`config.mk`:
```
export PLATFORM = ihp-sg13g2
export DESIGN_NAME = dmni_brlite_mon_queue
export DESIGN_NICKNAME = d
export VERILOG_FILES = /design/src/rtl/dmni_brlite_mon_queue.sv
export SDC_FILE = /design/constraint.sdc
export NUM_CORES = 1
export LEC_CHECK = 0
export BUFFER_PORTS_ARGS = -buffer_cell sg13g2_buf_4
export CAP_MARGIN = 10
export CORE_MARGIN = 17
export CORE_UTILIZATION = 64
export CTS_CLUSTER_DIAMETER = 80
export CTS_CLUSTER_SIZE = 6
export DETAILED_ROUTE_END_ITERATION = 8
export GPL_ROUTABILITY_DRIVEN = 0
export PLACE_DENSITY = 0.88
export SYNTH_ARGS = -nofsm -noshare
export SYNTH_HDL_FRONTEND = slang
export SYNTH_SLANG_ARGS = --single-unit
```
`constraint.sdc`:
```
create_clock -name clk_i -period 4.15 [get_ports clk_i]
set_input_delay 0.6225 -clock clk_i [delete_from_list [all_inputs] [get_ports clk_i]]
set_output_delay 0.6225 -clock clk_i [all_outputs]
set_load 0.02 [all_outputs]
```
`src/rtl/dmni_brlite_mon_queue.sv`:
```
// dmni_brlite_mon_queue: BrLite monitor sink for the DMNI.
// One FIFO per monitor service. A round-robin engine drains the FIFOs into per-service
// tables in local memory at ptr[ch] + idx * stride.
// Optional build macro DMNI_MON_TIMESTAMP_EN adds tick_i and a second timestamp beat per entry.
module dmni_brlite_mon_queue #(
    parameter int unsigned NSVC   = 2,
    parameter int unsigned DEPTH  = 4,
    parameter int unsigned IDX_W  = 8,
    parameter int unsigned DROP_W = 16,
    localparam int unsigned CH_W  = (NSVC > 1) ? $clog2(NSVC) : 1
) (
    input  logic                   clk_i,
    input  logic                   rst_ni,
    input  logic                   mon_req_i,
    output logic                   mon_ack_o,
    input  logic [31:0]            mon_payload_i,
    input  logic [15:0]            mon_seq_source_i,
    input  logic [15:0]            mon_producer_i,
    input  logic [CH_W-1:0]        mon_msvc_i,
`ifdef DMNI_MON_TIMESTAMP_EN
    input  logic [31:0]            tick_i,
`endif
    input  logic                   cfg_we_i,
    input  logic [CH_W-1:0]        cfg_ch_i,
    input  logic [31:0]            cfg_ptr_i,
    input  logic                   clear_i,
    output logic                   mem_req_o,
    input  logic                   mem_gnt_i,
    output logic [31:0]            mem_addr_o,
    output logic [31:0]            mem_data_o,
    output logic [NSVC-1:0]        pending_o,
    output logic [NSVC*DROP_W-1:0] drop_cnt_o
);

    localparam int unsigned PTR_W = $clog2(DEPTH);
    localparam int unsigned CNT_W = PTR_W + 1;
`ifdef DMNI_MON_TIMESTAMP_EN
    localparam int unsigned STRIDE_SH = 3;
`else
    localparam int unsigned STRIDE_SH = 2;
`endif

    typedef enum logic [1:0] {
        StIdle,
        StWrite
`ifdef DMNI_MON_TIMESTAMP_EN
        , StTs
`endif
    } state_e;

    logic [31:0]       ptr_q   [NSVC];
    logic [31:0]       pay_mem [NSVC][DEPTH];
    logic [IDX_W-1:0]  idx_mem [NSVC][DEPTH];
    logic [PTR_W-1:0]  rd_q    [NSVC];
    logic [PTR_W-1:0]  wr_q    [NSVC];
    logic [CNT_W-1:0]  cnt_q   [NSVC];
    logic [DROP_W-1:0] drop_q  [NSVC];
`ifdef DMNI_MON_TIMESTAMP_EN
    logic [31:0]       ts_mem  [NSVC][DEPTH];
    logic [31:0]       ts_q;
    logic [31:0]       head_ts;
`endif

    logic [NSVC-1:0]   push, pop, drop;
    state_e            state_q, state_d;
    logic [CH_W-1:0]   rr_q, sel_q, sel_ch, sel_next;
    logic              sel_found;
    logic [31:0]       addr_q, data_q;
    logic [31:0]       head_pay, head_ptr;
    logic [IDX_W-1:0]  head_idx;

    // Ingress: the producer is never stalled, rejected entries are simply lost.
    assign mon_ack_o = mon_req_i;

    // Push/drop decision per channel; full is judged after the same-cycle pop.
    always_comb begin
        push = '0;
        drop = '0;
        for (int c = 0; c < NSVC; c++) begin
            if (mon_req_i && !clear_i && mon_msvc_i == CH_W'(c) && ptr_q[c] != '0) begin
                if (cnt_q[c] != CNT_W'(DEPTH) || pop[c]) push[c] = 1'b1;
                else                                     drop[c] = 1'b1;
            end
        end
    end

    // Round-robin pick: first non-empty channel at or after rr_q.
    always_comb begin
        int unsigned c;
        c         = 0;
        sel_found = 1'b0;
        sel_ch    = '0;
        for (int k = 0; k < NSVC; k++) begin
            c = int'(rr_q) + k;
            if (c >= NSVC) c = c - NSVC;
            if (!sel_found && cnt_q[c] != '0) begin
                sel_found = 1'b1;
                sel_ch    = CH_W'(c);
            end
        end
    end

    // Head of the selected FIFO and its table pointer as of pop time.
    always_comb begin
        head_pay = '0;
        head_idx = '0;
        head_ptr = '0;
`ifdef DMNI_MON_TIMESTAMP_EN
        head_ts  = '0;
`endif
        for (int c = 0; c < NSVC; c++) begin
            if (CH_W'(c) == sel_ch) begin
                head_pay = pay_mem[c][rd_q[c]];
                head_idx = idx_mem[c][rd_q[c]];
                head_ptr = ptr_q[c];
`ifdef DMNI_MON_TIMESTAMP_EN
                head_ts  = ts_mem[c][rd_q[c]];
`endif
            end
        end
    end

    // Drain FSM next state and pop strobe; no selection while clearing.
    always_comb begin
        state_d = state_q;
        pop     = '0;
        case (state_q)
            StIdle: begin
                if (!clear_i && sel_found) begin
                    for (int c = 0; c < NSVC; c++) pop[c] = (CH_W'(c) == sel_ch);
                    state_d = StWrite;
                end
            end
            StWrite: begin
`ifdef DMNI_MON_TIMESTAMP_EN
                if (mem_gnt_i) state_d = StTs;
`else
                if (mem_gnt_i) state_d = StIdle;
`endif
            end
`ifdef DMNI_MON_TIMESTAMP_EN
            StTs: begin
                if (mem_gnt_i) state_d = StIdle;
            end
`endif
            default: state_d = StIdle;
        endcase
    end

    assign sel_next = (sel_q == CH_W'(NSVC - 1)) ? '0 : sel_q + 1'b1;

    // FSM state, round-robin pointer and the registered memory beat.
    always_ff @(posedge clk_i or negedge rst_ni) begin
        if (!rst_ni) begin
            state_q <= StIdle;
            rr_q    <= '0;
            sel_q   <= '0;
            addr_q  <= '0;
            data_q  <= '0;
`ifdef DMNI_MON_TIMESTAMP_EN
            ts_q    <= '0;
`endif
        end else begin
            state_q <= state_d;
            case (state_q)
                StIdle: begin
                    if (state_d == StWrite) begin
                        sel_q  <= sel_ch;
                        addr_q <= head_ptr + (32'(head_idx) << STRIDE_SH);
                        data_q <= head_pay;
`ifdef DMNI_MON_TIMESTAMP_EN
                        ts_q   <= head_ts;
`endif
                    end
                end
                StWrite: begin
                    if (mem_gnt_i) begin
`ifdef DMNI_MON_TIMESTAMP_EN
                        addr_q <= addr_q + 32'd4;
                        data_q <= ts_q;
`else
                        rr_q   <= sel_next;
`endif
                    end
                end
`ifdef DMNI_MON_TIMESTAMP_EN
                StTs: begin
                    if (mem_gnt_i) rr_q <= sel_next;
                end
`endif
                default: ;
            endcase
        end
    end

    // Per-channel pointers, FIFO indices/occupancy and saturating drop counters.
    always_ff @(posedge clk_i or negedge rst_ni) begin
        if (!rst_ni) begin
            for (int c = 0; c < NSVC; c++) begin
                ptr_q[c]  <= '0;
                rd_q[c]   <= '0;
                wr_q[c]   <= '0;
                cnt_q[c]  <= '0;
                drop_q[c] <= '0;
            end
        end else begin
            for (int c = 0; c < NSVC; c++) begin
                if (cfg_we_i && cfg_ch_i == CH_W'(c)) ptr_q[c] <= cfg_ptr_i;
                if (clear_i) begin
                    rd_q[c]   <= '0;
                    wr_q[c]   <= '0;
                    cnt_q[c]  <= '0;
                    drop_q[c] <= '0;
                end else begin
                    if (push[c]) wr_q[c] <= wr_q[c] + 1'b1;
                    if (pop[c])  rd_q[c] <= rd_q[c] + 1'b1;
                    if (push[c] && !pop[c])      cnt_q[c] <= cnt_q[c] + 1'b1;
                    else if (pop[c] && !push[c]) cnt_q[c] <= cnt_q[c] - 1'b1;
                    if (drop[c] && drop_q[c] != '1) drop_q[c] <= drop_q[c] + 1'b1;
                end
            end
        end
    end

    // FIFO storage, written at the push slot.
    always_ff @(posedge clk_i) begin
        for (int c = 0; c < NSVC; c++) begin
            if (push[c]) begin
                pay_mem[c][wr_q[c]] <= mon_payload_i;
                idx_mem[c][wr_q[c]] <= mon_producer_i[IDX_W-1:0];
`ifdef DMNI_MON_TIMESTAMP_EN
                ts_mem[c][wr_q[c]]  <= tick_i;
`endif
            end
        end
    end

    // Status outputs.
    always_comb begin
        pending_o  = '0;
        drop_cnt_o = '0;
        for (int c = 0; c < NSVC; c++) begin
            pending_o[c]                   = (cnt_q[c] != '0);
            drop_cnt_o[c*DROP_W +: DROP_W] = drop_q[c];
        end
    end

    assign mem_req_o  = (state_q != StIdle);
    assign mem_addr_o = addr_q;
    assign mem_data_o = data_q;

endmodule

```
# [After elaboration in Yosys (flattened, before gate mapping)]
# Memory sizes are Yosys's and may differ from the RTL's.
# Cells that the tools add are included.
[totals] ff_bits=178 latch_bits=0 mem_bits_rw=320 mem_bits_ro=0 output_inout_bits=100 elab_cells=181 n_memories=2
[classes] add_sub_neg=15 n_mul=0 n_div=0 magnitude_cmp=10 eq_ne=6 shift=0 mux=79 bitwise_logic=9 reduce_logical=45
[mem_list] name="pay_mem" words=2 width=128 read_ports=2 rd_ports_with_merged_regs=0 wr=1 line_no="52" source="logic [31:0] pay_mem [NSVC][DEPTH];"
[mem_list] name="idx_mem" words=2 width=32 read_ports=2 rd_ports_with_merged_regs=0 wr=1 line_no="53" source="logic [IDX_W-1:0] idx_mem [NSVC][DEPTH];"
[op_table] operator="$mux 128" count=4
[op_table] operator="$mux 32" count=14
[op_table] operator="$bmux 32 s2" count=2
[op_table] operator="$demux 32 s2" count=2
[op_table] operator="$reduce_or 128->1" count=1
[op_table] operator="$ge 33x2->1 const B" count=2
[op_table] operator="$not 32->33" count=2
[op_table] operator="$mux 16" count=4
[op_table] operator="$reduce_bool 32->1" count=2
[op_table] operator="$mux 8" count=7
[op_table] operator="$mux 3" count=12
[op_table] operator="$add 16x1->16 const B" count=2
[op_table] operator="$add 32x10->32" count=1
[op_table] operator="$bmux 8 s2" count=2
[op_table] operator="$demux 8 s2" count=2
[op_table] operator="$ne 16x16->1 const B" count=2
[op_table] operator="$reduce_or 32->1" count=1
[op_table] operator="$mux 2" count=12
[op_table] operator="$reduce_bool 3->1" count=6
[op_table] operator="$logic_and 1x1->1" count=17
[op_table] operator="$mux 1" count=17
[op_table] operator="$reduce_bool 2->1" count=7
[op_table] operator="$ge 3x3->1 const B" count=4
[op_table] operator="$not 2->3" count=4
[op_table] operator="18 further kinds" count=35

# [Logic depth before layout (Yosys ltp)]
# Gate-level depths: netlist of the first run.
[logic_depth] word_depth=22 mapped_depth=16 mapped_depth_nobuf=10

# [Worst setup path before layout of the first run]
# OpenSTA, ideal clock, no wires.
[synth_timing] path_type="register to register" start="register cnt_q[1] in the netlist's numbering" end="register addr_q[31], in the netlist mem_addr_o[31]" t_arrival_ps=1954 path_slack_ps=2077 stages_incl_launch_ff=17 path_cell_list="dfrbpq_1 -> buf_8 -> nor3_2 -> inv_4 -> o21ai_1 -> buf_4 -> buf_16 -> mux2_2 -> or4_1 -> a221oi_1 -> buf_2 -> or3_1 -> buf_8 -> buf_16 -> a221oi_1 -> mux2_1 -> a21o_1"
[synth_via] elab_chain_cells=13
[synth_rtl] item="start: declaration" line_no="56" source="logic [CNT_W-1:0] cnt_q [NSVC];"
[synth_rtl] item="start signal: indexed assignment" line_no="217" source="if (push[c] && !pop[c]) cnt_q[c] <= cnt_q[c] + 1'b1;"
[synth_rtl] item="start signal: indexed assignment" line_no="218" source="else if (pop[c] && !push[c]) cnt_q[c] <= cnt_q[c] - 1'b1;"
[synth_rtl] item="branches (longest 13 deep; another with $add 32x10->32)"
[synth_rtl] item="end signal: assignment" line_no="169" source="addr_q <= head_ptr + (32'(head_idx) << STRIDE_SH);"
[synth_rtl] item="end: declaration" line_no="68" source="logic [31:0] addr_q, data_q;"
# Parallel ways; which one is timed is not known. The select of a mux whose other input is x is not followed.
# A chain may end at the register's enable or synchronous reset.

# [Worst setup path after layout of the first run]
[layout_timing] start="register rd_q[0] in the netlist's numbering" end="register addr_q[12], in the netlist mem_addr_o[12]"
[layout_via] elab_chain_cells=6
[layout_rtl] item="start: declaration" line_no="54" source="logic [PTR_W-1:0] rd_q [NSVC];"
[layout_rtl] item="start signal: indexed assignment" line_no="216" source="if (pop[c]) rd_q[c] <= rd_q[c] + 1'b1;"
[layout_rtl] item="$not 2->3 (implied by the code)" line_no="114" source="head_idx = idx_mem[c][rd_q[c]];"
[layout_rtl] item="$bmux 8 s2" line_no="114"
[layout_rtl] item="$mux 8 (implied by the code) (2 in series)" line_no="114"
[layout_rtl] item="$mux 8" line_no="112" source="if (CH_W'(c) == sel_ch) begin"
[layout_rtl] item="$add 32x10->32" line_no="169"
# Every way passes these cells. The select of a mux whose other input is x is not followed.

==> results of run 1 <==
-- per-layer routing --
| metal | up-vias | part of all wire |
|---|---|---|
| Metal1 | 7680 | - |
| Metal2 | 7355 | 0.53 |
| Metal3 | 484 | 0.43 |
| Metal4 | 2 | 0.041 |
| Metal5 | - | 0.000024 |
-- state kept, by name, summed over array words and instances, names as in the netlist --
signal / flops
pay_mem: 256
idx_mem: 64
ptr_q: 64
drop_cnt_o: 32
mem_addr_o: 32
mem_data_o: 32
cnt_q: 6
rd_q: 4
wr_q: 4
rr_q: 1
sel_q: 1
state_q: 1
-- tightest hold or removal path, cell delays in order (launching register included) --
cell and delay, ns:
dfrbpq_1 0.18, nand2_1 0.04, o21ai_1 0.04
-- report_power, final --
group	total, mW	switching, mW	internal, mW
combinational	3.56	1.64	1.92
clock	5.59	1.65	3.94
sequential	8.05	0.407	7.64
total	17.2	3.70	13.5
-- cell type report --
type / count / area (um^2) / share of cell area
sequential: 497 / 24350 / 0.4635
multi-input combinational: 1075 / 16860 / 0.3210
clock buffer: 114 / 5127 / 0.09760
timing repair buffer: 330 / 3700 / 0.07042
tie: 320 / 2322 / 0.04421
inverter: 28 / 163.3 / 0.003108
clock inverter: 1 / 10.89 / 0.0002072
-- worst max-delay path by stage --
stage / start / end / slack [ns] / cells after the start
CTS: rd_q[0] / mem_addr_o[12] / 1.25 / 11
global placement: rd_q[0] / mem_addr_o[30] / 1.33 / 11
global route: ptr_q[13] / pay_mem[0][193] / 1.06 / 9
floorplan: cnt_q[1] / mem_addr_o[31] / 2.08 / 16
detailed placement: mon_req_i / pay_mem[0][20] / 1.30 / 11
finish: rd_q[0] / mem_addr_o[12] / 1.18 / 11
-- Yosys cell counts (3+ instances only) --
| cell | count | area [um^2] |
|---|---|---|
| a21oi_1 | 31 | 281.2 |
| nor3_2 | 3 | 48.99 |
| nor4_1 | 19 | 206.8 |
| nor2b_1 | 9 | 81.65 |
| and3_1 | 5 | 63.50 |
| buf_4 | 3 | 43.55 |
| a21o_1 | 12 | 152.4 |
| mux4_1 | 80 | 3048 |
| nand2_1 | 81 | 587.9 |
| nor3_1 | 11 | 99.79 |
| mux2_1 | 482 | 8745 |
| nand3_1 | 47 | 426.4 |
| xnor2_1 | 35 | 508.0 |
| buf_8 | 8 | 188.7 |
| a21oi_2 | 6 | 87.09 |
| buf_16 | 4 | 181.4 |
| a22oi_1 | 6 | 65.09 |
| a221oi_1 | 9 | 130.6 |
| and2_1 | 20 | 181.4 |
| and4_1 | 6 | 87.09 |
| or2_1 | 7 | 63.50 |
| nand2b_1 | 19 | 172.4 |
| o21ai_1 | 51 | 462.7 |
| xor2_1 | 29 | 420.9 |
| inv_1 | 26 | 141.5 |
| dfrbpq_1 | 497 | 24350 |
| nand4_1 | 27 | 293.9 |
| nor2_1 | 70 | 508.0 |
| buf_2 | 56 | 508.0 |
| buf_1 | 145 | 1052 |
-- logic make-up (layout without fill, tap and decap cells) --
family	count (synthesis)	count (layout)	share of synthesized area
buf+inv	244	473	0.04930
other cells	1	320	0.0001674
compound gates	115	115	0.02720
flops	497	497	0.5616
xor+xnor	64	64	0.02143
simple gates	332	332	0.06738
mux	564	564	0.2729
==> flow_summary.yaml, run 1 <==
status:
  outcome: "finished with violations"
  violations: "fanout limit"
clock_network:
  cts_tree: "built"
  insertion_delay_ns: 0.41
  htreeDepth: 4
  cts_resized: 0
  cts_buffers: 101
  cts_setup_buffers: 0
  clockRootBuffer: "buf_8"
  path_clk_slew_ns: 0.02
  cts-hold-fix-buffers: 0
  cts_buffer_depth: 3
  cts_sinks: 497
critical_path:
  cp.arrival_ns: 3.24
  reg2reg_slack_ns: 1.18
  slowest_delay_ns: 0.41
  crit_family: "buffers and inverters"
  crit_required_ns: 4.42
  rr_startpoint: "rd_q[0]"
  r2r_cells: 11
  crit_top_cell: "buf_1"
  reg2reg_to: "mem_addr_o[12]"
  start_kind: "flop"
  worstPathMaxFanout: 8
  crit_type: "flop to flop"
  cp_num_buf_inv: 2
  cp_slowest_cell: "buf_1"
  cp-end-kind: "flop"
  path_cells: "buf_1 -> mux4_1 -> nand2_1 -> nor3_1 -> or4_1 -> a221oi_1 -> or3_1 -> buf_1 -> a22oi_1 -> xnor2_1 -> o21ai_1"
global_routing:
  grt_overflow: 0
  grt_pass1_vias: 16390
  grt_use_total: 0.1226
  grtUsagemetal3: 0.1879
  grt_antenna_before_repair: 0
  grtUsagemetal2: 0.3108
  grt_max_degree: 17
  gr-usage-metal4: 0.004442
  gr-max-usage-layer: "Metal2"
  grt_pass1_wl_um: 124900
timing:
  maxSlewHeadroom: 0.7355
  fmax_mhz: 337.0
  drv_slew: 0
  min_period_ns: 2.967
  tightest_slew_ns: 0.6631
  hold_slack_ns: 0.2869
  setup_viol: 0
  setup_slack_ns: 1.183
  rsz0062_at_grt: "false"
  drv_fanout: 1
  tns_ns: 0
  hold_viol: 0
  fin_skew_ns: 0.01315
  post-route-period-util: 0.7149
placement:
  place_hpwl_um: 57440
  preCtsSetupSlack_ns: 1.302
  dpl_cell_area_mm2: 0.04740
  placed_cells: 2250
  portBuffers: 179
route:
  vias_per_cell: 6.563
  dr_wl_metal4_um: 3384
  routed_wl_um: 82130
  ant_nets: 0
  first_iter_violations: 980
  vias: 15520
  avgRoutedWirePerCell_um: 34.73
  wl_metal3_um: 35270
  wl_metal2_um: 43480
  drcViolationCount: 0
  drt_pass1_iterations: 8
floorplanning:
  start_util: 0.6495
  taps: 0
  io_pins: 204
  die_area_mm2: 0.08660
  placementRows: 68
  die_w_um: 294.3
  core_area_mm2: 0.06675
  die_h_um: 294.3
finish:
  area_delta_synth_final_pct: 21.17
  layout_commonest_cell: "dfrbpq_1"
  nFillCells: 2153
  final_core_util: 0.7871
  most-common-layout-cells: "dfrbpq_1 (497), mux2_1 (482), tiehi (320)"
  drive_above_1_share: 0.1323
  antenna_cells: 0
  design_area_mm2: 0.05253
  final_nets: 2457
  final_cells: 2365
hold_path:
  holdPathStages: 2
  hp-start: "mem_addr_o[20]"
  hp-class: "flop to flop"
  hold_end: "mem_addr_o[20]"
pwr:
  power_mw: 17.20
  p_per_area_mw_per_mm2: 327.5
  cellLeakagePower_nw: 1390
  peakVddDrop_uv: 8053
synth:
  netlist_area_mm2: 0.04336
  syn_inst: 1817
  synth_cell_types: 38
  synth_ff_type: "dfrbpq_1"
  yosys_warnings: 1
  ys_seq_area_frac: 0.5616
  syn_area_per_cell_um2: 23.86
  synth-seq-cells: 497
job:
  max_cap_violations: 0
(Power assumes the default switching activity.)
==> run 2, diff against run 1 <==
--- a/config.mk
+++ b/config.mk
@@ -8,12 +8,12 @@
 export BUFFER_PORTS_ARGS = -buffer_cell sg13g2_buf_4
 export CAP_MARGIN = 10
 export CORE_MARGIN = 17
-export CORE_UTILIZATION = 64
+export CORE_UTILIZATION = 59
 export CTS_CLUSTER_DIAMETER = 80
 export CTS_CLUSTER_SIZE = 6
 export DETAILED_ROUTE_END_ITERATION = 8
 export GPL_ROUTABILITY_DRIVEN = 0
-export PLACE_DENSITY = 0.88
+export PLACE_DENSITY = 0.82
 export SYNTH_ARGS = -nofsm -noshare
 export SYNTH_HDL_FRONTEND = slang
 export SYNTH_SLANG_ARGS = --single-unit
==> constraint.sdc (replaced) <==
create_clock -name clk_i -period 2.8 [get_ports clk_i]
set_input_delay 0.42 -clock clk_i [delete_from_list [all_inputs] [get_ports clk_i]]
set_output_delay 0.42 -clock clk_i [all_outputs]
set_load 0.02 [all_outputs]
==> run 2 against run 1 <==
Compared with the run above:
- the run still ends with fanout limit unresolved
- clock skew decreased by 0.0037 ns
- utilization is 6.0 points lower
- cell area increased by 0.50%
- worst hold slack worse by 0.12 ns
- total power up 48%
- first-iteration DRC count fell by 11%
- critical path type unchanged
- sequential power grew 48%
- die area grew 7.5%
- global-route usage down 1.3 points
- via count fell by 3.5%
- register-to-register slack got worse by 1.0 ns
==> flow_summary.yaml, run 2 (synthesis gave the netlist of run 1 again) <==
finish:
  ff_latch_area_mm2: 0.02435
  drive_above_1_share: 0.1392
  area_delta_synth_final_pct: 21.78
  antenna_cells: 0
  layout_commonest_cell: "dfrbpq_1"
  most-common-layout-cells: "dfrbpq_1 (497), mux2_1 (482), tiehi (320)"
  nFillCells: 2739
  final_cells: 2393
  multi_input_area_mm2: 0.01686
  design_area_mm2: 0.05280
  largest_reg_flops: 256
  final_nets: 2485
global_routing:
  grt_antenna_before_repair: 0
  grtUsagemetal3: 0.1775
  grt_pass1_wl_um: 120700
  grt_pass1_vias: 16180
  grt_overflow: 0
  grt_max_degree: 17
  grt_use_total: 0.1092
  grtUsagemetal2: 0.2669
  gr-max-usage-layer: "Metal2"
  gr-usage-metal4: 0.001322
hold_path:
  hp-class: "input port to flop"
critical_path:
  cp.arrival_ns: 2.96
  start_kind: "flop"
  worstPathMaxFanout: 8
  cp-end-kind: "flop"
  crit_required_ns: 3.09
  crit_type: "flop to flop"
  reg2reg_slack_ns: 0.14
pwr:
  cellLeakagePower_nw: 1719
  peakVddDrop_uv: 6356
  p_per_area_mw_per_mm2: 480.7
floorplanning:
  start_util: 0.5967
  io_pins: 204
  placementRows: 71
  die_w_um: 305.1
  taps: 0
  core_area_mm2: 0.07266
  die_area_mm2: 0.09307
  die_h_um: 305.1
route:
  vias: 14980
  vias_per_cell: 6.260
  drcViolationCount: 0
  routed_wl_um: 78550
  drt_pass1_iterations: 5
  avgRoutedWirePerCell_um: 32.82
  first_iter_violations: 871
  ant_nets: 0
job:
  max_cap_violations: 0
clock_network:
  htreeDepth: 4
  insertion_delay_ns: 0.41
  cts_resized: 0
  cts_tree: "built"
  clockRootBuffer: "buf_8"
  cts_sinks: 497
  path_clk_slew_ns: 0.02
  cts_buffer_depth: 3
  cts_buffers: 101
  cts-hold-fix-buffers: 0
timing:
  min_period_ns: 2.661
  maxSlewHeadroom: 0.8002
  post-route-period-util: 0.9504
  drv_fanout: 1
  tns_ns: 0
  drv_slew: 0
  fmax_mhz: 375.8
  hold_viol: 0
  tightest_slew_ns: 0.5010
  rsz0062_at_grt: "false"
  fin_skew_ns: 0.009494
  setup_viol: 0
placement:
  portBuffers: 179
  place_hpwl_um: 58480
  placed_cells: 2277
  dpl_cell_area_mm2: 0.04765
status:
  outcome: "finished with violations"
  violations: "fanout limit"
[run 2: critical path, cell delays in order (launching register included)]
cell and delay [ns]:
dfrbpq_1 0.25, nor3_2 0.24, inv_4 0.07, o21ai_1 0.16, buf_1 0.25, mux2_1 0.22, a221oi_1 0.11, a21o_1 0.17
or3_1 0.28, buf_2 0.20, a221oi_1 0.28, mux2_1 0.22, a21o_1 0.10
[run 2: cell type report]
cell class                 count  share of cell area
clock buffer                 114             0.09711
multi-input combinational   1075              0.3194
timing repair buffer         358             0.07509
clock inverter                 1           0.0002062
sequential                   497              0.4611
tie                          320             0.04399
inverter                      28            0.003093
[run 2: through the flow]
step	hold slack (ns)	util	worst slack, ns	total power [mW]
floorplan	0.2574	-	0.7272	15.74
finish	0.1668	0.7267	0.1389	25.38
detailed placement	0.2817	0.6559	0.1961	17.20
global placement	0.2690	0.6559	0.2298	17.05
CTS	0.1113	0.7266	0.1851	25.45
global route	0.1080	0.7267	0.01943	26.21
[run 2: routing by layer]
layer | part of all wire | wire length, um
Metal3 | 0.45 | 35360
Metal2 | 0.53 | 41370
Metal4 | 0.023 | 1781
Metal5 | 0.00039 | 31
[run 2: worst paths after layout]
kind	startpoint	endpoint	cells after the start
max	cnt_q[0]	mem_addr_o[31]	12
min	mem_gnt_i	state_q[0]	2
max reg2reg	cnt_q[0]	mem_addr_o[31]	12
min reg2reg	sel_q	rr_q	1
max in group asynchronous	rst_ni	rd_q[0]	5
min in group asynchronous	rst_ni	mem_addr_o[12]	1
[run 2: repair_timing]
item / in CTS / in global routing
setup buffers: 0 / 1
endpoints found under the hold margin: 0 / 0
endpoints found under the setup margin: 0 / 1
[run 2: where the power goes]
| group | internal, mW | total (mW) | switching (mW) |
|---|---|---|---|
| logic | 2.87 | 5.26 | 2.39 |
| registers | 11.3 | 11.9 | 0.562 |
| clock network | 5.84 | 8.23 | 2.39 |
| total | 20.0 | 25.4 | 5.35 |
==> run 3, diff against run 2 <==
--- a/config.mk
+++ b/config.mk
@@ -8,12 +8,12 @@
 export BUFFER_PORTS_ARGS = -buffer_cell sg13g2_buf_4
 export CAP_MARGIN = 10
 export CORE_MARGIN = 17
-export CORE_UTILIZATION = 59
+export CORE_UTILIZATION = 54
 export CTS_CLUSTER_DIAMETER = 80
 export CTS_CLUSTER_SIZE = 6
 export DETAILED_ROUTE_END_ITERATION = 8
 export GPL_ROUTABILITY_DRIVEN = 0
-export PLACE_DENSITY = 0.82
+export PLACE_DENSITY = 0.79
 export SYNTH_ARGS = -nofsm -noshare
 export SYNTH_HDL_FRONTEND = slang
 export SYNTH_SLANG_ARGS = --single-unit
==> constraint.sdc (replaced) <==
create_clock -name clk_i -period 2.2 [get_ports clk_i]
set_input_delay 0.33 -clock clk_i [delete_from_list [all_inputs] [get_ports clk_i]]
set_output_delay 0.33 -clock clk_i [all_outputs]
set_load 0.02 [all_outputs]
==> run 3 against run 2 <==
Compared with the run above:
- the run still ends with fanout limit unresolved
- maximum frequency grew 25%
- total power grew 28%
- flip-flop and latch count is the same
- critical path depth shrank 1
- combinational power grew 32%
- routed wire length grew 1.3%
- global-route usage shrank 0.70 points
- die area grew 8.2%
- non-clock buffer count grew 50
- via count grew 2.0%
- clock-buffer cell count shrank 1
- final cell count grew 2.0%
- critical endpoint is now mem_addr_o[27]
==> flow_summary.yaml, run 3 (synthesis gave the netlist of run 1 again) <==
timing:
  post-route-period-util: 0.9683
  tns_ns: 0
  drv_fanout: 1
  tightest_slew_ns: 0.4776
  hold_slack_ns: 0.1613
  fin_skew_ns: 0.008575
  setup_viol: 0
  maxSlewHeadroom: 0.8095
  hold_viol: 0
  fmax_mhz: 469.4
  min_period_ns: 2.130
  drv_slew: 0
  rsz0062_at_grt: "true"
finish:
  ff_latch_area_mm2: 0.02435
  layout_commonest_cell: "dfrbpq_1"
  nFillCells: 3249
  largest_reg_flops: 256
  area_delta_synth_final_pct: 23.44
  final_core_util: 0.6767
  design_area_mm2: 0.05352
  drive_above_1_share: 0.1556
  final_nets: 2534
  antenna_cells: 0
  most-common-layout-cells: "dfrbpq_1 (496), mux2_1 (482), tiehi (320)"
  multi_input_area_mm2: 0.01687
placement:
  portBuffers: 179
  place_hpwl_um: 59190
  dpl_cell_area_mm2: 0.04818
critical_path:
  start_kind: "flop"
  worstPathMaxFanout: 8
  cp-end-kind: "flop"
  cp_slowest_cell: "mux4_1"
  cp_num_buf_inv: 3
  crit_type: "flop to flop"
  crit_top_cell: "buf_1"
  slowest_delay_ns: 0.31
  crit_family: "compound AO/OA/AOI/OAI gates"
  cp.arrival_ns: 2.33
  path_cells: "buf_2 -> mux4_1 -> xnor2_1 -> o21ai_1 -> nand2_2 -> or3_2 -> a21oi_2 -> buf_1 -> buf_1 -> a21o_1 -> nand3_1"
  crit_required_ns: 2.40
route:
  avgRoutedWirePerCell_um: 32.60
  wl_metal3_um: 35530
  drcViolationCount: 0
  vias: 15280
  drt_pass1_iterations: 5
  wl_metal2_um: 41820
  ant_nets: 0
  vias_per_cell: 6.258
  highest_layer: "Metal5"
  routed_wl_um: 79600
  dr_wl_metal4_um: 2153
  first_iter_violations: 796
global_routing:
  grt_overflow: 0
  grt_pass1_wl_um: 122700
  grt_antenna_before_repair: 0
  grt_pass1_vias: 16400
  grt_max_degree: 17
  grt_use_total: 0.1022
pwr:
  peakVddDrop_uv: 16730
  cellLeakagePower_nw: 2080
  p_per_area_mw_per_mm2: 609.3
floorplanning:
  start_util: 0.5482
  die_area_mm2: 0.1007
  taps: 0
  die_h_um: 317.4
  core_area_mm2: 0.07908
  placementRows: 74
  die_w_um: 317.4
  io_pins: 204
hold_path:
  hp-class: "input port to flop"
clock_network:
  htreeDepth: 4
  insertion_delay_ns: 0.33
  cts_tree: "built"
  cts_sinks: 497
  cts-hold-fix-buffers: 0
  cts_buffers: 100
  path_clk_slew_ns: 0.02
  clockRootBuffer: "buf_16"
  cts_buffer_depth: 3
status:
  outcome: "finished with violations"
  violations: "fanout limit"
job:
  max_cap_violations: 0
## run 3: cell types whose count changed in the layout (fill, tap and decap cells not counted), sizes merged
| cell | previous run | this run |
|---|---|---|
| buf | 472 | 521 |
## run 3: layer usage
layer	up-vias	GRT usage
Metal5	-	0
Metal4	13	0.001940
Metal3	337	0.1656
Metal1	7840	-
Metal2	7092	0.2499
## run 3: final cells by class
| class | count | area share |
|---|---|---|
| Tie cell | 320 | 0.04340 |
| Multi-Input combinational cell | 1075 | 0.3153 |
| Clock buffer | 113 | 0.09578 |
| Sequential cell | 497 | 0.4550 |
| Clock inverter | 1 | 0.0001017 |
| Inverter | 28 | 0.003051 |
| Timing Repair Buffer | 408 | 0.08740 |
## run 3: worst reg2reg max path, stage delays in order (launching register included)
cell	delay (ns)
dfrbpq_1	0.24
buf_2	0.23
mux4_1	0.31
xnor2_1	0.12
o21ai_1	0.21
nand2_2	0.09
or3_2	0.27
a21oi_2	0.17
buf_1	0.12
buf_1	0.08
a21o_1	0.11
nand3_1	0.07
## run 3: report_power, final
group / internal (mW) / switching [mW]
Combinational: 3.83 / 3.12
Sequential: 14.4 / 0.726
Clock: 7.43 / 3.09
Total: 25.7 / 6.93
## run 3: path summary, 6_finish.rpt
path                                  end  slack [ns]  startpoint  cells past startpoint
min                            state_q[0]        0.16   mem_gnt_i                      2
min reg2reg                          rr_q        0.28       sel_q                      1
max reg2reg                mem_addr_o[27]        0.07     rd_q[2]                     11
max                        mem_addr_o[27]        0.07     rd_q[2]                     11
min in group asynchronous  mem_addr_o[22]        0.24      rst_ni                      1
max in group asynchronous  mem_data_o[22]        1.28      rst_ni                      4
## run 3: through the flow
step           std cells  setup WS, ns  power [mW]
6_report            2442       0.06971       32.61
3_3_place_gp        2312       0.04101       21.80
4_1_cts             2427      0.004583       32.61
5_1_grt             2442      -0.02019       33.69
3_5_place_dp        2312      -0.01955       22.00
2_1_floorplan       2136        0.1272       20.03
## run 3: repair_timing
item                       CTS  global route
pin swaps                    1             6
gates resized for setup      1            13
gates cloned                 0             0
setup endpoints to repair    8            56
setup buffers                1            15
